**src/rtl/sps_match_host.sv**
```systemverilog
// Host-side initiator for the stone-paper-scissors game core.
// Takes move pairs over valid/ready, fires one start pulse per round, samples
// the core result a fixed number of cycles later and keeps the match tally.
//
// state   | meaning
// --------+-----------------------------------------------------------
// S_IDLE  | ready for a move pair, last round's moves still on the core
// S_ISSUE | start pulse to the core with the accepted moves
// S_WAIT  | counting down to the result sample; moves held
// S_DONE  | a player reached WIN_TARGET; everything frozen until clear/rst
module sps_match_host #(
   parameter int RESULT_WAIT = 2,
   parameter int WIN_TARGET  = 3,
   parameter int SCORE_W     = 8
) (
   input  logic               clk,
   input  logic               rst,
   input  logic               clear,
   input  logic               move_valid,
   output logic               move_ready,
   input  logic [1:0]         p1_move,
   input  logic [1:0]         p2_move,
   output logic [1:0]         game_p1,
   output logic [1:0]         game_p2,
   output logic               game_start,
   input  logic [1:0]         game_result,
   output logic [SCORE_W-1:0] p1_score,
   output logic [SCORE_W-1:0] p2_score,
   output logic [SCORE_W-1:0] tie_count,
   output logic [SCORE_W-1:0] invalid_count,
   output logic [SCORE_W-1:0] round_count,
   output logic [1:0]         last_result,
   output logic               match_done,
   output logic [1:0]         match_winner
);

   typedef enum logic [1:0] {
      S_IDLE  = 2'd0,
      S_ISSUE = 2'd1,
      S_WAIT  = 2'd2,
      S_DONE  = 2'd3
   } state_t;

   localparam int WAIT_W = (RESULT_WAIT > 1) ? $clog2(RESULT_WAIT + 1) : 1;
   localparam logic [WAIT_W-1:0]  WAIT_LOAD = WAIT_W'(RESULT_WAIT);
   localparam logic [WAIT_W-1:0]  WAIT_LAST = WAIT_W'(1);
   localparam logic [SCORE_W-1:0] CNT_MAX   = {SCORE_W{1'b1}};
   localparam logic [SCORE_W-1:0] WIN_LAST  = SCORE_W'(WIN_TARGET - 1);

   state_t               state_q, state_d;
   logic [WAIT_W-1:0]    wait_cnt_q, wait_cnt_d;
   logic                 move_ready_q, move_ready_d;
   logic [1:0]           game_p1_q, game_p1_d;
   logic [1:0]           game_p2_q, game_p2_d;
   logic                 game_start_q, game_start_d;
   logic [SCORE_W-1:0]   p1_score_q, p1_score_d;
   logic [SCORE_W-1:0]   p2_score_q, p2_score_d;
   logic [SCORE_W-1:0]   tie_count_q, tie_count_d;
   logic [SCORE_W-1:0]   invalid_count_q, invalid_count_d;
   logic [SCORE_W-1:0]   round_count_q, round_count_d;
   logic [1:0]           last_result_q, last_result_d;
   logic                 match_done_q, match_done_d;
   logic [1:0]           match_winner_q, match_winner_d;

   function automatic logic [SCORE_W-1:0] sat_inc(input logic [SCORE_W-1:0] v);
      return (v == CNT_MAX) ? v : v + 1'b1;
   endfunction

   // Next-state and next-output logic; every output is registered.
   always_comb begin
      state_d         = state_q;
      wait_cnt_d      = wait_cnt_q;
      move_ready_d    = move_ready_q;
      game_p1_d       = game_p1_q;
      game_p2_d       = game_p2_q;
      game_start_d    = 1'b0;
      p1_score_d      = p1_score_q;
      p2_score_d      = p2_score_q;
      tie_count_d     = tie_count_q;
      invalid_count_d = invalid_count_q;
      round_count_d   = round_count_q;
      last_result_d   = last_result_q;
      match_done_d    = match_done_q;
      match_winner_d  = match_winner_q;

      unique case (state_q)
         S_IDLE: begin
            if (move_valid && move_ready_q) begin
               game_p1_d    = p1_move;
               game_p2_d    = p2_move;
               game_start_d = 1'b1;
               move_ready_d = 1'b0;
               state_d      = S_ISSUE;
            end
         end
         S_ISSUE: begin
            wait_cnt_d = WAIT_LOAD;
            state_d    = S_WAIT;
         end
         S_WAIT: begin
            if (wait_cnt_q == WAIT_LAST) begin
               last_result_d = game_result;
               round_count_d = sat_inc(round_count_q);
               unique case (game_result)
                  2'b00: tie_count_d = sat_inc(tie_count_q);
                  2'b01: begin
                     p1_score_d = p1_score_q + 1'b1;
                     if (p1_score_q == WIN_LAST) begin
                        match_done_d   = 1'b1;
                        match_winner_d = 2'b01;
                     end
                  end
                  2'b10: begin
                     p2_score_d = p2_score_q + 1'b1;
                     if (p2_score_q == WIN_LAST) begin
                        match_done_d   = 1'b1;
                        match_winner_d = 2'b10;
                     end
                  end
                  default: invalid_count_d = sat_inc(invalid_count_q);
               endcase
               if (match_done_d) begin
                  state_d      = S_DONE;
                  move_ready_d = 1'b0;
               end else begin
                  state_d      = S_IDLE;
                  move_ready_d = 1'b1;
               end
            end else begin
               wait_cnt_d = wait_cnt_q - 1'b1;
            end
         end
         S_DONE: begin
            move_ready_d = 1'b0;
         end
         default: begin
            state_d      = S_IDLE;
            move_ready_d = 1'b1;
         end
      endcase
   end

   // State and output registers; clear aborts exactly like reset.
   always_ff @(posedge clk) begin
      if (rst || clear) begin
         state_q         <= S_IDLE;
         wait_cnt_q      <= '0;
         move_ready_q    <= 1'b1;
         game_p1_q       <= 2'b00;
         game_p2_q       <= 2'b00;
         game_start_q    <= 1'b0;
         p1_score_q      <= '0;
         p2_score_q      <= '0;
         tie_count_q     <= '0;
         invalid_count_q <= '0;
         round_count_q   <= '0;
         last_result_q   <= 2'b00;
         match_done_q    <= 1'b0;
         match_winner_q  <= 2'b00;
      end else begin
         state_q         <= state_d;
         wait_cnt_q      <= wait_cnt_d;
         move_ready_q    <= move_ready_d;
         game_p1_q       <= game_p1_d;
         game_p2_q       <= game_p2_d;
         game_start_q    <= game_start_d;
         p1_score_q      <= p1_score_d;
         p2_score_q      <= p2_score_d;
         tie_count_q     <= tie_count_d;
         invalid_count_q <= invalid_count_d;
         round_count_q   <= round_count_d;
         last_result_q   <= last_result_d;
         match_done_q    <= match_done_d;
         match_winner_q  <= match_winner_d;
      end
   end

   assign move_ready    = move_ready_q;
   assign game_p1       = game_p1_q;
   assign game_p2       = game_p2_q;
   assign game_start    = game_start_q;
   assign p1_score      = p1_score_q;
   assign p2_score      = p2_score_q;
   assign tie_count     = tie_count_q;
   assign invalid_count = invalid_count_q;
   assign round_count   = round_count_q;
   assign last_result   = last_result_q;
   assign match_done    = match_done_q;
   assign match_winner  = match_winner_q;

endmodule

```
**config.mk**
```make
export PLATFORM = ihp-sg13g2
export DESIGN_NAME = sps_match_host
export DESIGN_NICKNAME = d
export VERILOG_FILES = /design/src/rtl/sps_match_host.sv
export SDC_FILE = /design/constraint.sdc
export NUM_CORES = 1
export LEC_CHECK = 0
export ABC_AREA = 1
export BUFFER_PORTS_ARGS = -buffer_cell sg13g2_buf_2
export CORE_UTILIZATION = 40
export CTS_CLUSTER_SIZE = 4
export DETAILED_ROUTE_END_ITERATION = 8
export GPL_TIMING_DRIVEN = 0
export PLACE_DENSITY_LB_ADDON = 0.08
export SLEW_MARGIN = 5
export SYNTH_ARGS = -nofsm -noshare
export SYNTH_HDL_FRONTEND = slang
export SYNTH_SLANG_ARGS = --single-unit
```
**constraint.sdc**
```tcl
create_clock -name clk -period 1.39 [get_ports clk]
set_clock_uncertainty 0.2 [all_clocks]
set_input_delay 0.278 -clock clk [delete_from_list [all_inputs] [get_ports clk]]
set_output_delay 0.278 -clock clk [all_outputs]
set_load 0.05 [all_outputs]
```
**ihp-sg13g2_excerpts/config.mk**
```make
# Some lines of ihp-sg13g2/config.mk
# A value set with ?= is a default, which the design's own settings replace.
export DONT_USE_CELLS += \
sg13g2_lgcp_1 \
sg13g2_sighold \
sg13g2_slgcp_1 \
sg13g2_dfrbp_2
export CORE_MARGIN ?= 17.5
export PLACE_DENSITY ?= 0.65
export MIN_ROUTING_LAYER    ?= Metal2
export MAX_ROUTING_LAYER    ?= Metal5
```
**ihp-sg13g2_excerpts/tech.lef**
```lef
# Some lines of ihp-sg13g2/lef/sg13g2_tech.lef
LAYER Metal1
  TYPE ROUTING ;
  DIRECTION HORIZONTAL ;
  PITCH 0.42 ;
  WIDTH 0.16 ;
END Metal1
LAYER Metal2
  TYPE ROUTING ;
  DIRECTION VERTICAL ;
  PITCH 0.48 ;
  WIDTH 0.20 ;
END Metal2
LAYER Metal3
  TYPE ROUTING ;
  DIRECTION HORIZONTAL ;
  PITCH 0.42 ;
  WIDTH 0.20 ;
END Metal3
LAYER Metal4
  TYPE ROUTING ;
  DIRECTION VERTICAL ;
  PITCH 0.48 ;
  WIDTH 0.20 ;
END Metal4
LAYER Metal5
  TYPE ROUTING ;
  DIRECTION HORIZONTAL ;
  PITCH 0.42 ;
  WIDTH 0.20 ;
END Metal5
# Some lines of ihp-sg13g2/lef/sg13g2_stdcell.lef
SITE CoreSite
  CLASS CORE ;
  SIZE 0.48 BY 3.78 ;
END CoreSite
```
**ihp-sg13g2_excerpts/setRC.tcl**
```tcl
# Some lines of ihp-sg13g2/setRC.tcl
# kohm/um and pF/um, for estimates until the routed wires are extracted.
set_layer_rc -layer Metal2 -resistance 2.53519E-03 -capacitance 1.69121E-04
set_layer_rc -layer Metal3 -resistance 1.54329E-03 -capacitance 1.82832E-04
set_layer_rc -layer Metal4 -resistance 6.31424E-04 -capacitance 1.66454E-04
set_layer_rc -layer Metal5 -resistance 6.84051E-04 -capacitance 8.57431E-05
set_wire_rc -signal -resistance 2.07259E-03 -capacitance 1.73072E-04
set_wire_rc -clock -resistance 2.48603E-03 -capacitance 1.44812E-04
```
**ihp-sg13g2_excerpts/cells.lib**
```liberty
/* Excerpt of the cell library that the flow read, with its values unchanged. It holds, for a
   selection of cell families, the type with the most total area after synthesis (run 1). It also
   covers part of the worst setup path after layout (run 1). Delay tables are given for some arcs of
   that path. Other cells, attributes and tables are omitted. */
/* ihp-sg13g2/lib/sg13g2_stdcell_typ_1p20V_25C.lib */
library (sg13g2_stdcell_typ_1p20V_25C) {
  delay_model : table_lookup;
  capacitive_load_unit (1,pf);
  leakage_power_unit : "1pW";
  time_unit : "1ns";
  voltage_unit : "1V";
  input_threshold_pct_fall : 50;
  input_threshold_pct_rise : 50;
  nom_temperature : 25;
  nom_voltage : 1.2;
  output_threshold_pct_fall : 50;
  output_threshold_pct_rise : 50;
  slew_lower_threshold_pct_fall : 20;
  slew_lower_threshold_pct_rise : 20;
  slew_upper_threshold_pct_fall : 80;
  slew_upper_threshold_pct_rise : 80;
  operating_conditions (sg13g2_stdcell_typ_1p20V_25C) {
    process : 1;
    temperature : 25;
    voltage : 1.2;
  }
  lu_table_template (TIMING_DELAY_7x7ds1) {
    variable_1 : input_net_transition;
    variable_2 : total_output_net_capacitance;
  }
  cell (sg13g2_a21oi_1) {
    area : 9.072;
    cell_leakage_power : 114.477;
    pin (Y) {
      direction : "output";
      function : "!((A1*A2)+B1)";
      max_capacitance : 0.3;
    }
    pin (A1) {
      direction : "input";
      capacitance : 0.00301392;
      rise_capacitance : 0.00298592;
      fall_capacitance : 0.00304192;
    }
    pin (A2) {
      direction : "input";
      capacitance : 0.00304949;
      rise_capacitance : 0.00309582;
      fall_capacitance : 0.00300316;
    }
    pin (B1) {
      direction : "input";
      capacitance : 0.00287829;
      rise_capacitance : 0.0029488;
      fall_capacitance : 0.00280779;
    }
  }
  cell (sg13g2_buf_1) {
    area : 7.2576;
    pin (X) {
      direction : "output";
      function : "A";
      max_capacitance : 0.3;
      timing () {
        related_pin : "A";
        timing_sense : positive_unate;
        timing_type : combinational;
        cell_fall (TIMING_DELAY_7x7ds1) {
          index_1 ("0.0186, 0.0966, 0.174, 0.3294, 0.6408, 1.263, 2.5074");
          index_2 ("0.001, 0.0234, 0.039, 0.0648, 0.108, 0.18, 0.3");
          values ( \
            "0.0526983, 0.107891, 0.142774, 0.200168, 0.296146, 0.455843, 0.722237", \
            "0.0854813, 0.142136, 0.177085, 0.234525, 0.330515, 0.491617, 0.756459", \
            "0.105421, 0.163464, 0.198522, 0.256115, 0.352066, 0.511884, 0.778005", \
            "0.132725, 0.194589, 0.229552, 0.287209, 0.383192, 0.54323, 0.809102", \
            "0.16867, 0.237272, 0.27227, 0.32979, 0.425438, 0.585066, 0.851331", \
            "0.212305, 0.292907, 0.329177, 0.387075, 0.482603, 0.641712, 0.908017", \
            "0.262584, 0.362418, 0.402889, 0.463657, 0.559591, 0.719389, 0.985341" \
          );
        }
      }
    }
    pin (A) {
      direction : "input";
      capacitance : 0.00226339;
      rise_capacitance : 0.00229273;
      fall_capacitance : 0.00223405;
    }
  }
  cell (sg13g2_dfrbpq_1) {
    area : 48.9888;
    cell_leakage_power : 510.516;
    pin (Q) {
      direction : "output";
      function : "IQ";
      max_capacitance : 0.3;
    }
    pin (CLK) {
      direction : "input";
      capacitance : 0.00276968;
      rise_capacitance : 0.00296935;
      fall_capacitance : 0.00253673;
    }
    pin (D) {
      direction : "input";
      capacitance : 0.00141962;
      rise_capacitance : 0.00140953;
      fall_capacitance : 0.00142972;
    }
    pin (RESET_B) {
      direction : "input";
      capacitance : 0.00508666;
      rise_capacitance : 0.00509659;
      fall_capacitance : 0.00507838;
    }
    ff (IQ,IQN) {
      clear : "RESET_B'";
      clocked_on : "CLK";
      next_state : "D";
    }
  }
  cell (sg13g2_inv_1) {
    area : 5.4432;
    cell_leakage_power : 63.0032;
    pin (Y) {
      direction : "output";
      function : "!(A)";
      max_capacitance : 0.3;
    }
    pin (A) {
      direction : "input";
      capacitance : 0.00286745;
      rise_capacitance : 0.0029192;
      fall_capacitance : 0.00281571;
    }
  }
  cell (sg13g2_inv_4) {
    area : 10.8864;
    pin (Y) {
      direction : "output";
      function : "!(A)";
      max_capacitance : 1.2;
      timing () {
        related_pin : "A";
        timing_sense : negative_unate;
        timing_type : combinational;
        cell_fall (TIMING_DELAY_7x7ds1) {
          index_1 ("0.0186, 0.0966, 0.174, 0.3294, 0.6408, 1.263, 2.5074");
          index_2 ("0.001, 0.0936, 0.156, 0.2592, 0.432, 0.72, 1.2");
          values ( \
            "0.0162646, 0.0721143, 0.106943, 0.164463, 0.260761, 0.421334, 0.688736", \
            "0.0319803, 0.117677, 0.155566, 0.214491, 0.310953, 0.471342, 0.73874", \
            "0.0399339, 0.151627, 0.196367, 0.260684, 0.359729, 0.520436, 0.787565", \
            "0.0498548, 0.202455, 0.260076, 0.338028, 0.4494, 0.616963, 0.884761", \
            "0.0632911, 0.277363, 0.355427, 0.458509, 0.59727, 0.791468, 1.07765", \
            "0.0809626, 0.381209, 0.492814, 0.63427, 0.822692, 1.06998, 1.41155", \
            "0.10351, 0.516585, 0.67809, 0.883321, 1.14304, 1.48649, 1.93155" \
          );
        }
      }
    }
    pin (A) {
      direction : "input";
      capacitance : 0.0112211;
      rise_capacitance : 0.0114223;
      fall_capacitance : 0.0110198;
    }
  }
  cell (sg13g2_nand2_1) {
    area : 7.2576;
    cell_leakage_power : 81.2456;
    pin (Y) {
      direction : "output";
      function : "!(A*B)";
      max_capacitance : 0.3;
    }
    pin (A) {
      direction : "input";
      capacitance : 0.00288593;
      rise_capacitance : 0.00292764;
      fall_capacitance : 0.00284422;
    }
    pin (B) {
      direction : "input";
      capacitance : 0.00297812;
      rise_capacitance : 0.00309603;
      fall_capacitance : 0.0028602;
    }
  }
  cell (sg13g2_nor2_1) {
    area : 7.2576;
    cell_leakage_power : 82.9235;
    pin (Y) {
      direction : "output";
      function : "!(A+B)";
      max_capacitance : 0.3;
      timing () {
        related_pin : "B";
        timing_sense : negative_unate;
        timing_type : combinational;
        cell_rise (TIMING_DELAY_7x7ds1) {
          index_1 ("0.0186, 0.0966, 0.174, 0.3294, 0.6408, 1.263, 2.5074");
          index_2 ("0.001, 0.0234, 0.039, 0.0648, 0.108, 0.18, 0.3");
          values ( \
            "0.0354437, 0.167884, 0.257977, 0.406183, 0.654438, 1.06774, 1.75696", \
            "0.0583183, 0.203188, 0.293381, 0.442158, 0.690831, 1.10461, 1.79402", \
            "0.0706742, 0.236449, 0.327929, 0.476635, 0.725244, 1.14, 1.82824", \
            "0.0875366, 0.294866, 0.395804, 0.54924, 0.798443, 1.21217, 1.90141", \
            "0.110238, 0.382659, 0.507416, 0.682432, 0.944948, 1.36212, 2.05097", \
            "0.139966, 0.503209, 0.664244, 0.885028, 1.19355, 1.64636, 2.34522", \
            "0.178398, 0.659607, 0.878351, 1.16965, 1.5666, 2.11326, 2.89652" \
          );
        }
      }
    }
    pin (A) {
      direction : "input";
      capacitance : 0.00304068;
      rise_capacitance : 0.00301218;
      fall_capacitance : 0.00306918;
    }
    pin (B) {
      direction : "input";
      capacitance : 0.00291906;
      rise_capacitance : 0.00299277;
      fall_capacitance : 0.00284534;
    }
  }
}
```
==> Word-level counts from Yosys, hierarchy flattened <==
Index checks and enable logic that the tools add are counted.
{ "op_classes": {"add_sub_neg": 6, "muxes": 19, "div_mod_pow": 0, "reduce_logical": 21, "mul": 0, "eq_ne": 16, "n_shift": 0, "n_bitwise": 5, "order_cmp": 0} }
{ "ops": {"columns": ["cell", "n"], "rows": [
  ["adder 8 x 1 -> 8 bit, second input constant", 5],
  ["equality test 8 bit, second input constant", 3],
  ["equality test 8 x 2 -> 1 bit, second input constant", 2],
  ["AND reduction 3 bit", 5],
  ["2-to-1 mux 2 bit", 6],
  ["!= test 2 bit, second input constant", 5],
  ["2-to-1 mux 1 bit", 8],
  ["case mux 2 bit (2 select lines)", 2],
  ["AND reduction 4 bit", 2],
  ["equality test 2 x 1 -> 1 bit, second input constant", 3],
  ["equality test 2 bit, second input constant", 3],
  ["case mux 2 bit (3 select lines)", 1],
  ["AND reduction 2 bit", 3],
  ["nonzero test 3 bit", 2],
  ["NOT 1 bit", 5],
  ["AND reduction 5 bit", 1],
  ["logical NOT 2 bit", 2],
  ["nonzero test 2 bit", 2],
  ["case mux 1 bit (3 select lines)", 1],
  ["OR reduction 3 bit", 1],
  ["case mux 1 bit (2 select lines)", 1],
  ["OR reduction 2 bit", 1],
  ["subtractor 2 x 1 -> 2 bit, second input constant", 1],
  ["logical AND 1 bit", 1],
  ["logical OR 1 bit", 1]
]} }
{ "word_totals": {"elab_cells": 81, "memories": 0, "latchBits": 0, "romBits": 0, "register_bits": 55, "ramBits": 0} }

==> Depth between registers and ports, before layout <==
Gate-level depths: netlist (run 1).
{ "logic_depth": {"word_depth": 8, "depth_mapped": 11} }

==> Worst setup path after synthesis (run 1) <==
Ideal clock, no wire load.
{ "synth_timing": {"path_type": "register -> register", "start": "register tie_count_q[0] (netlist: tie_count[0])", "end": "register tie_count_q[0] (netlist: tie_count[0])", "path_slack_ns": -0.032, "n_path_buf": 1, "t_required_ns": 1.070, "setup_time_ns": 0.120, "synth_period_minus_slack_ns": 1.422, "path_stages_with_launch": 9, "arrival_ns": 1.102, "path_cell_list": "dfrbpq_1 nand3_1 nor3_1 nand4_1 buf_4 nand2_2 inv_1 nor2_1 nor2_1"} }
{ "synth_via": {"elab_chain_len": 3, "elab_cells_between_ends": 4, "classes_between": "1 x add/sub; 1 x eq/ne; 1 x bitwise; 1 x reduce/logical"} }
{ "synth_lines": {"columns": ["item", "line", "source"], "rows": [
  ["from (decl)", "58", "logic [SCORE_W-1:0] tie_count_q, tie_count_d;"],
  ["from (signal assigned)", "169", "tie_count_q <= tie_count_d;"],
  ["branches (longest 3 deep; another with adder 8 x 1 -> 8 bit)", null, null]
]} }
Several ways; the timed one is not identified.
A chain may end at the register's enable or synchronous reset.

==> Final worst setup path (run 1) <==
{ "layout_timing": {"start": "register wait_cnt_q[0]", "end": "register round_count_q[6] (netlist: round_count[6])"} }
{ "layout_via": {"elab_chain_len": 2} }
{ "layout_lines": {"columns": ["item", "line", "source"], "rows": [
  ["from (decl)", "51", "logic [WAIT_W-1:0] wait_cnt_q, wait_cnt_d;"],
  ["from (signal assigned)", "162", "wait_cnt_q <= wait_cnt_d;"],
  ["equality test 2 x 1 -> 1 bit", "101", "if (wait_cnt_q == WAIT_LAST) begin"],
  ["AND reduction 3 bit (no line)", null, null],
  ["to (signal assigned)", "171", "round_count_q <= round_count_d;"],
  ["to (decl)", "60", "logic [SCORE_W-1:0] round_count_q, round_count_d;"]
]} }
No other way between the ends.

==> The excerpt's cells in the synthesized netlist (run 1) <==
{ "synth_cell_usage": {"columns": ["cell", "n", "area_um2"], "rows": [
  ["dfrbpq_1", 55, 2694.4],
  ["nor2_1", 52, 377.4],
  ["a21oi_1", 34, 308.4],
  ["nand2_1", 41, 297.6],
  ["inv_1", 34, 185.1],
  ["inv_4", 4, 43.5],
  ["buf_1", 5, 36.3],
  ["types not in the excerpt (19)", 111, 1130.4],
  ["all cells", 336, 5073.1]
]} }

==> Worst setup path after layout (run 1), arc by arc <==
Extracted parasitics: loads include the wires, and delays are computed at the effective capacitance, not at the whole load.
{ "layout_path_start": {"path_type": "register -> register", "launch_clock_arrival_ns": 0.2411} }
{ "layout_arcs": {"columns": ["cell", "pins", "edge_in_out", "wire_delay_in_ns", "input_transition_ns", "fanout", "output_load_pF", "cell_delay_ns"], "rows": [
  ["dfrbpq_2", "CLK->Q", "rise->rise", 0.0000, 0.0526, 3, 0.0200, 0.2135],
  ["inv_4", "A->Y", "rise->fall", 0.0002, 0.0528, 1, 0.0068, 0.0274],
  ["nor2_2", "B->Y", "fall->rise", 0.0000, 0.0171, 4, 0.0222, 0.0949],
  ["nand2_2", "B->Y", "rise->fall", 0.0002, 0.1077, 4, 0.0178, 0.1016],
  ["buf_1", "A->X", "fall->fall", 0.0001, 0.0705, 1, 0.0076, 0.0911],
  ["inv_2", "A->Y", "fall->rise", 0.0001, 0.0340, 3, 0.0158, 0.0441],
  ["buf_2", "A->X", "rise->rise", 0.0001, 0.0406, 3, 0.0202, 0.0959],
  ["buf_4", "A->X", "rise->rise", 0.0002, 0.0514, 8, 0.0428, 0.1224],
  ["nand3_1", "A->Y", "rise->fall", 0.0006, 0.0581, 2, 0.0084, 0.1038],
  ["nor2_1", "B->Y", "fall->rise", 0.0001, 0.0944, 1, 0.0036, 0.0746],
  ["nor3_1", "C->Y", "rise->fall", 0.0000, 0.0615, 1, 0.0025, 0.0410]
]} }
{ "layout_capture": {"arrival_ns": 1.2530, "t_required_ns": 1.3228, "path_slack_ns": 0.0698} }

==> results of run 1 <==
==> worst min path at each step <==
stage,end,slack [ns],cells past startpoint
3_5_place_dp,game_p2[1],0.08,2
4_1_cts,game_p2[1],0.03,3
2_1_floorplan,state_q[0],0.11,2
6_report,game_p2[0],0.04,3
5_1_grt,game_p2[0],0.01,3
3_3_place_gp,game_p2[1],0.08,2
==> worst max-delay path, delay by kind of cell (launching register included) <==
kind | cells | cell delay (ns)
simple gates | 5 | 0.40
buf+inv | 5 | 0.38
flops | 1 | 0.21
==> final cells by class <==
class / instances / area (sq um)
clock inverter: 1 / 5.44
buffer: 8 / 68.9
tie: 55 / 399
sequential: 55 / 2710
clock buffer: 15 / 174
fill: 753 / 5870
timing repair buffer: 81 / 746
multi-input combinational: 233 / 2090
inverter: 39 / 241
==> sequential cells by signal, summed over array words and instances, names as in the netlist, 2 cells and up <==
name	cells
state_q	2
wait_cnt_q	2
p1_score	8
p2_score	8
tie_count	8
invalid_count	8
game_p2	2
game_p1	2
match_winner	2
last_result	2
round_count	8
==> kinds of logic after synthesis <==
kind of cell,count (synthesis),synth area share (%)
AOI/OAI and AO/OA,43,7.69
xor gates and xnor gates,8,2.29
buffers and inverters,47,6.01
DFF,55,53.1
other,1,0.143
and+or+nand+nor,182,30.8
==> where the power goes <==
group	internal (mW)	switching (mW)
logic	0.0338	0.0795
clock network	0.290	0.361
registers	2.14	0.00452
total	2.46	0.445
==> cells in the mapped netlist (7+ instances only) <==
master     n  area share (%)
a21oi_1   34             6.1
dfrbpq_1  55              53
inv_1     34             3.6
nand2_1   41             5.9
nand2_2    8             1.7
nand3_1   19             3.4
nor2_1    52             7.4
nor2b_1    8             1.4
nor3_1    25             4.5
o21ai_1    9             1.6
xnor2_1    7             2.0
==> per-layer routing <==
layer	vias to the layer above	wire length, microns	GRT usage [%]	part of all wire (%)
Metal5	-	4	0	0.041
Metal4	2	129	0	1.3
Metal3	28	4300	10.1	44
Metal2	1032	5380	15.9	55
Metal1	1371	-	-	-
==> repair_timing <==
item                                    CTS  global route
endpoints found under the setup margin   29            35
resized for setup                         6            17
setup buffers                             3            10
pin swaps                                 3             9
==> impl_metrics.env, run 1 <==
export IMPL_drt_iter0_drc=134
export IMPL_num_vias=2433
export IMPL_ys_flop_type="dfrbpq_1"
export IMPL_final_util_pct=52.3
export IMPL_outcome="complete, no violations"
export IMPL_total_power_mw=2.91
export IMPL_syn_inst=336
export IMPL_boundaryPins=61
export IMPL_grt_pass1_vias=2506
export IMPL_leakage_nw=384
export IMPL_tap_cell_count=0
export IMPL_startpoint_type="register"
export IMPL_ys_seq_elements=55
export IMPL_fin_area_sq_um=6440
export IMPL_cp_arrival_ns=1.25
export IMPL_yosys_warnings=1
export IMPL_via_per_inst=5.00
export IMPL_end_kind="register"
export IMPL_cp_cell_sequence="inv_4, nor2_2, nand2_2, buf_1, inv_2, buf_2, buf_4, nand3_1, nor2_1, nor3_1"
export IMPL_dp_cells=458
export IMPL_die_h_microns=148
export IMPL_cpPeakStageDelay_ns=0.21
export IMPL_endpoint="round_count[6]"
export IMPL_clock_path_buffers=2
export IMPL_finalCritPeriodShare_pct=95.0
export IMPL_critical_path_slowest_cell="dfrbpq_2"
export IMPL_clkTransAtPathRegs_ns=0.05
export IMPL_fin_nets=492
export IMPL_avgSynthCellArea_sq_um=15.1
export IMPL_yosysUniqueCellTypes=26
export IMPL_drc_errors=0
export IMPL_ir_drop_mv=3.96
export IMPL_post_place_ws_ns=-0.420
export IMPL_rows=29
export IMPL_grt_max_degree=9
export IMPL_start_util_pct=41.2
export IMPL_fin_crit_ns=1.32
export IMPL_powerDensity_nw_per_um2=452
export IMPL_layout_commonest_cell="buf_2"
export IMPL_critPathKind="register to register"
export IMPL_cts_hold_fix_buffers=0
export IMPL_dpl_hpwl_mm=7.61
export IMPL_cp_required_ns=1.32
export IMPL_setup_violations=0
export IMPL_htreeDepth=3
export IMPL_r2r_end="round_count[6]"
export IMPL_min_delay_path_class="input pin to register"
export IMPL_slew_viol_final=0
export IMPL_dieArea_sq_um=21800
export IMPL_cts_sinks=55
export IMPL_cts_made_buffers=9
export IMPL_cap_violations=0
export IMPL_crit_fanout=8
export IMPL_dpl_cell_area_sq_um=6080
export IMPL_mappedNetlistArea_sq_um=5070
export IMPL_io_buffers=60
export IMPL_die_w_microns=148
export IMPL_grt_use_total_pct=6.33
export IMPL_ys_seq_area_share_pct=53.1
export IMPL_layout_setup_ws_ns=0.0698
export IMPL_final_layout_size_suffix_gt1_share_pct=25.5
export IMPL_worstRegToRegCells=10
export IMPL_finalHoldViolations=0
export IMPL_fin_cells=487
export IMPL_insertion_delay_ns=0.24
export IMPL_wl_per_cell_microns=20.2
export IMPL_fin_hold_ws_ns=0.0438
export IMPL_wirelength_mm=9.81
export IMPL_fin_setup_tns_ns=0
export IMPL_ff2ff_setup_slack_ns=0.07
export IMPL_drv_fanout=0
export IMPL_relSlewSlack_pct=91.1
export IMPL_drtAntennaViolNets=0
export IMPL_grt_pass1_wl_mm=15.5
export IMPL_first_pass_iters=4
export IMPL_core_area_sq_um=12300
export IMPL_worst_slew_pin_slew_ns=0.223
export IMPL_synthToLayoutAreaGrowth_pct=26.9
export IMPL_clk_root_buffer_cell="buf_4"
export IMPL_rsz0062_at_grt="yes"
export IMPL_overflow=0
export IMPL_cts_tree="built"
export IMPL_min_from="p2_move[0]"
export IMPL_crit_reg2reg_launch="wait_cnt_q[0]"
export IMPL_crit_start="wait_cnt_q[0]"
export IMPL_fmax_ghz=0.757
export IMPL_final_cell_mix="65 x buf_2, 55 x tiehi, 52 x nor2_1"
export IMPL_gp_congestion=0.484
export IMPL_diodes=0
export IMPL_antenna_found_initial=0
(Power assumes the default switching activity.)
==> run 2, diff against run 1 <==
==> constraint.sdc (replaced) <==
create_clock -name clk -period 1.1 [get_ports clk]
set_clock_uncertainty 0.2 [all_clocks]
set_input_delay 0.22 -clock clk [delete_from_list [all_inputs] [get_ports clk]]
set_output_delay 0.22 -clock clk [all_outputs]
set_load 0.05 [all_outputs]
==> run 2 against run 1 <==
  * Non-clock buffer count rose by 96
  * The run now ends with negative setup slack unresolved
  * Critical endpoint is now tie_count[3]
  * Total power rose by 28%
  * Register-to-register slack worse by 0.32 ns
  * Largest cell class unchanged
==> impl_metrics.env, run 2 (synthesized netlist as in run 1, its figures left out) <==
export IMPL_dpl_hpwl_mm=7.44
export IMPL_wl_metal2_mm=6.67
export IMPL_cts_sinks=55
export IMPL_diodes=0
export IMPL_wirelength_mm=11.7
export IMPL_first_pass_iters=4
export IMPL_drv_fanout=0
export IMPL_layout_commonest_cell="buf_1"
export IMPL_gp_congestion=0.474
export IMPL_register_area_sq_um=2760
export IMPL_layout_setup_ws_ns=-0.246
export IMPL_slew_viol_final=0
export IMPL_seqPwrFrac_pct=73.1
export IMPL_clkTransAtPathRegs_ns=0.06
export IMPL_final_cell_mix="83 x buf_1, 56 x buf_2, 55 x tiehi"
export IMPL_grt_pass1_wl_mm=17.4
export IMPL_clk_root_buffer_cell="buf_4"
export IMPL_fillers=619
export IMPL_tap_cell_count=0
export IMPL_boundaryPins=61
export IMPL_relSlewSlack_pct=91.5
export IMPL_grt_use_total_pct=7.01
export IMPL_p_switching_uw=575
export IMPL_multi_input_area_sq_um=2410
export IMPL_synthToLayoutAreaGrowth_pct=61.2
export IMPL_drc_errors=0
export IMPL_rsz0062_at_grt="yes"
export IMPL_antenna_found_initial=0
export IMPL_combPwrFrac_pct=4.8
export IMPL_fin_nets=588
export IMPL_fin_crit_ns=1.35
export IMPL_cp_arrival_ns=1.27
export IMPL_insertion_delay_ns=0.24
export IMPL_worst_slew_pin_slew_ns=0.213
export IMPL_startpoint_type="register"
export IMPL_start_util_pct=41.2
export IMPL_crit_fanout=8
export IMPL_rows=29
export IMPL_dr_max_layer_used="Metal4"
export IMPL_fin_cells=583
export IMPL_wl_metal3_mm=4.45
export IMPL_dp_cells=458
export IMPL_clkPwrFrac_pct=22.1
export IMPL_cts_made_buffers=9
export IMPL_setup_violations=48
export IMPL_end_kind="register"
export IMPL_outcome="finished with violations"
export IMPL_powerDensity_nw_per_um2=454
export IMPL_via_per_inst=4.94
export IMPL_grt_pass1_vias=2789
export IMPL_cts_tree="built"
export IMPL_grt_max_degree=9
export IMPL_p_int_mw=3.14
export IMPL_fin_setup_tns_ns=-7.67
export IMPL_wl_per_cell_microns=20.1
export IMPL_cp_required_ns=1.02
export IMPL_leakage_nw=321
export IMPL_drtAntennaViolNets=0
export IMPL_power_switching_share_pct=15.5
export IMPL_ir_drop_mv=9.01
export IMPL_htreeDepth=3
export IMPL_min_delay_path_class="input pin to register"
export IMPL_wl_metal4_microns=613
export IMPL_final_layout_size_suffix_gt1_share_pct=43.4
export IMPL_cap_violations=0
export IMPL_die_h_microns=148
export IMPL_die_w_microns=148
export IMPL_io_buffers=60
export IMPL_clock_path_buffers=2
export IMPL_overflow=0
export IMPL_critPathKind="register to register"
export IMPL_num_vias=2879
export IMPL_fmax_ghz=0.743
export IMPL_finalHoldViolations=0
export IMPL_core_area_sq_um=12300
export IMPL_dieArea_sq_um=21800
export IMPL_drt_iter0_drc=133
export IMPL_violations="negative setup slack"
export IMPL_finalCritPeriodShare_pct=122
==> run 2: metrics by stage <==
step	util [%]	cell area [sq um]	setup WS, ns	total power, mW	hold WS (ns)
detailed placement	50.1	6170	-0.665	2.90	0.0778
floorplan	-	5560	-0.156	2.85	0.109
global route	66.4	8180	-0.318	3.84	0.00236
global placement	49.6	6110	-0.350	2.89	0.0752
finish	66.4	8180	-0.246	3.72	0.0199
CTS	61.7	7590	-0.199	3.74	0.000287
==> run 2: layout make-up <==
class / count / share of cell area [%]
inverters: 39 / 3.19
multi-input cells: 233 / 29.4
plain buffers: 7 / 1.22
clock inverters: 1 / 0.0665
clock buffers: 15 / 2.13
tie cells: 55 / 4.88
flip-flops and latches: 55 / 33.7
repair buffers: 178 / 25.4
==> run 2: metal layers <==
layer / vias up / global-route usage [%]
Metal2: 1214 / 18.6
Metal3: 97 / 10.3
Metal4: 0 / 0.169
Metal5: - / 0
Metal1: 1568 / -
==> run 2: power by group through the flow <==
stage | Sequential, mW | Clock, mW | Combinational, mW
2_1_floorplan | 2.77 | 0 | 0.0712
3_3_place_gp | 2.76 | 0 | 0.130
3_5_place_dp | 2.76 | 0 | 0.137
4_1_cts | 2.71 | 0.857 | 0.168
5_1_grt | 2.71 | 0.934 | 0.195
6_report | 2.72 | 0.822 | 0.178
==> run 2: critical path, stage by stage, from the launching register on <==
cell and delay (ns):
dfrbpq_2 0.21, inv_4 0.03, nand2_2 0.07, inv_4 0.04, nand2_2 0.06, buf_2 0.09
nor2_2 0.10, nand2_2 0.10, inv_4 0.07, nand2_2 0.08, buf_1 0.09, nand2_2 0.03
a21oi_2 0.05
==> run 2: path summary, 6_finish.rpt <==
kind / from / slack [ns] / cells past startpoint / to
max: state_q[0] / -0.25 / 12 / tie_count[3]
min: game_result[1] / 0.02 / 3 / last_result[1]
max reg2reg: state_q[0] / -0.25 / 12 / tie_count[3]
min reg2reg: game_p2[0] / 0.09 / 2 / game_p2[0]
==> run 2: repair_timing <==
action,4_1_cts,5_1_grt
pin swaps,53,42
gates cloned,0,0
hold endpoints to repair,4,0
setup buffers,104,27
hold buffers,4,0
resized for setup,90,88
endpoints found under the setup margin,53,72
==> run 3, diff against run 2 <==
--- a/config.mk
+++ b/config.mk
@@ -7,7 +7,7 @@
 export LEC_CHECK = 0
 export ABC_AREA = 1
 export BUFFER_PORTS_ARGS = -buffer_cell sg13g2_buf_2
-export CORE_UTILIZATION = 40
+export CORE_UTILIZATION = 30
 export CTS_CLUSTER_SIZE = 4
 export DETAILED_ROUTE_END_ITERATION = 8
 export GPL_TIMING_DRIVEN = 0
==> run 3 against run 2 <==
  * The run still ends with negative setup slack unresolved
  * Core utilization is 17 points lower
  * Final area is 0.89% higher
  * Register-to-register slack better by 0.03 ns
==> impl_metrics.env, run 3 (synthesized netlist as in run 1, its figures left out) <==
export IMPL_core_area_sq_um=16700
export IMPL_clock_path_buffers=2
export IMPL_num_vias=2801
export IMPL_final_layout_size_suffix_gt1_share_pct=44.1
export IMPL_synthToLayoutAreaGrowth_pct=62.7
export IMPL_combPwrFrac_pct=5.3
export IMPL_setup_violations=47
export IMPL_wl_metal3_mm=4.91
export IMPL_critPathKind="register to register"
export IMPL_cts_tree="built"
export IMPL_via_per_inst=4.72
export IMPL_rsz0062_at_grt="yes"
export IMPL_drc_errors=0
export IMPL_wl_metal2_mm=6.86
export IMPL_start_util_pct=30.5
export IMPL_cp_required_ns=1.02
export IMPL_outcome="finished with violations"
export IMPL_overflow=0
export IMPL_gp_congestion=0.481
export IMPL_wl_per_cell_microns=20.2
export IMPL_cp_arrival_ns=1.24
export IMPL_clkTransAtPathRegs_ns=0.05
export IMPL_fin_hold_ws_ns=0.0521
export IMPL_power_switching_share_pct=15.7
export IMPL_die_h_microns=165
export IMPL_drv_fanout=0
export IMPL_fillers=1029
export IMPL_final_cell_mix="89 x buf_1, 61 x buf_2, 55 x tiehi"
export IMPL_die_w_microns=165
export IMPL_min_delay_path_class="input pin to register"
export IMPL_crit_fanout=8
export IMPL_grt_pass1_wl_mm=18.6
export IMPL_layout_commonest_cell="buf_1"
export IMPL_grt_max_degree=9
export IMPL_fin_nets=599
export IMPL_p_int_mw=3.15
export IMPL_layout_setup_ws_ns=-0.212
export IMPL_total_power_mw=3.74
export IMPL_p_switching_uw=588
export IMPL_wl_metal4_microns=249
export IMPL_violations="negative setup slack"
export IMPL_multi_input_area_sq_um=2430
export IMPL_clkPwrFrac_pct=22.2
export IMPL_grt_use_total_pct=6.04
export IMPL_finalHoldViolations=0
export IMPL_slew_viol_final=0
export IMPL_wirelength_mm=12.0
export IMPL_rows=34
export IMPL_drtAntennaViolNets=0
export IMPL_clk_root_buffer_cell="buf_4"
export IMPL_boundaryPins=61
export IMPL_tap_cell_count=0
export IMPL_diodes=0
export IMPL_htreeDepth=3
export IMPL_seqPwrFrac_pct=72.5
export IMPL_finalCritPeriodShare_pct=119
export IMPL_leakage_nw=571
export IMPL_dpl_hpwl_mm=7.99
export IMPL_grt_pass1_vias=2936
export IMPL_fin_crit_ns=1.31
export IMPL_cts_sinks=55
export IMPL_fin_cells=594
export IMPL_end_kind="register"
export IMPL_register_area_sq_um=2760
export IMPL_final_util_pct=49.5
export IMPL_startpoint_type="register"
export IMPL_dieArea_sq_um=27200
export IMPL_drt_iter0_drc=106
export IMPL_worst_slew_pin_slew_ns=0.184
export IMPL_relSlewSlack_pct=92.7
export IMPL_dp_cells=458
export IMPL_fmax_ghz=0.762
export IMPL_antenna_found_initial=0
export IMPL_io_buffers=60
export IMPL_ir_drop_mv=12.1
export IMPL_insertion_delay_ns=0.23
export IMPL_cts_made_buffers=9
export IMPL_first_pass_iters=4
export IMPL_powerDensity_nw_per_um2=454
export IMPL_cap_violations=0
==> run 3: per-stage QoR <==
step | setup WS [ns] | area, sq um | setup TNS [ns]
6_report | -0.212 | 8250 | -5.79
5_1_grt | -0.310 | 8250 | -10.41
4_1_cts | -0.171 | 7540 | -5.05
3_5_place_dp | -0.666 | 6170 | -24.67
3_3_place_gp | -0.402 | 6110 | -14.26
2_1_floorplan | -0.156 | 5560 | -3.38
==> run 3: path summary, 6_finish.rpt <==
path                            depth (start not counted)  slack (ns)              to     startpoint
worst max-delay path                                   11       -0.21  round_count[6]  wait_cnt_q[0]
worst min-delay path                                    5        0.05      game_p1[1]          clear
worst max register to register                         11       -0.21  round_count[6]  wait_cnt_q[0]
worst min register to register                          2        0.09      game_p2[0]     game_p2[0]
==> run 3: metal layers <==
metal	vias to the layer above	share of wire (%)	GRT usage (%)
Metal3	41	41	9.43
Metal5	-	0	0
Metal1	1589	-	-
Metal4	0	2.1	0.338
Metal2	1171	57	15.0
==> run 3: power groups by stage <==
stage / sequential, mW / combinational, mW / clock [mW]
after floorplan: 2.77 / 0.0712 / 0
after global placement: 2.76 / 0.133 / 0
after detailed placement: 2.76 / 0.140 / 0
after CTS: 2.71 / 0.175 / 0.872
after global routing: 2.71 / 0.221 / 0.959
final: 2.72 / 0.199 / 0.830
==> run 3: layout make-up <==
cell class              instances  area share (%)
clock buffers                  15            2.11
flip-flops and latches         55            33.5
tie cells                      55            4.84
multi-input cells             233            29.5
plain buffers                   8            1.32
repair buffers                188            25.5
inverters                      39            3.19
clock inverters                 1          0.0660
==> run 3: timing repair <==
action	in CTS	in global routing
hold buffers	4	1
pin swaps	46	43
endpoints found under the hold margin	4	1
setup endpoints to repair	53	75
setup buffers	110	28
gates resized for setup	80	112
==> run 3: critical path, stage by stage (launching register included) <==
cell and delay [ns]:
dfrbpq_2 0.21, inv_4 0.03, nor2_2 0.09, nand2_2 0.10
buf_2 0.10, buf_8 0.08, inv_8 0.03, buf_16 0.07
buf_16 0.07, nand3_1 0.12, nor2_2 0.08, nor3_2 0.03
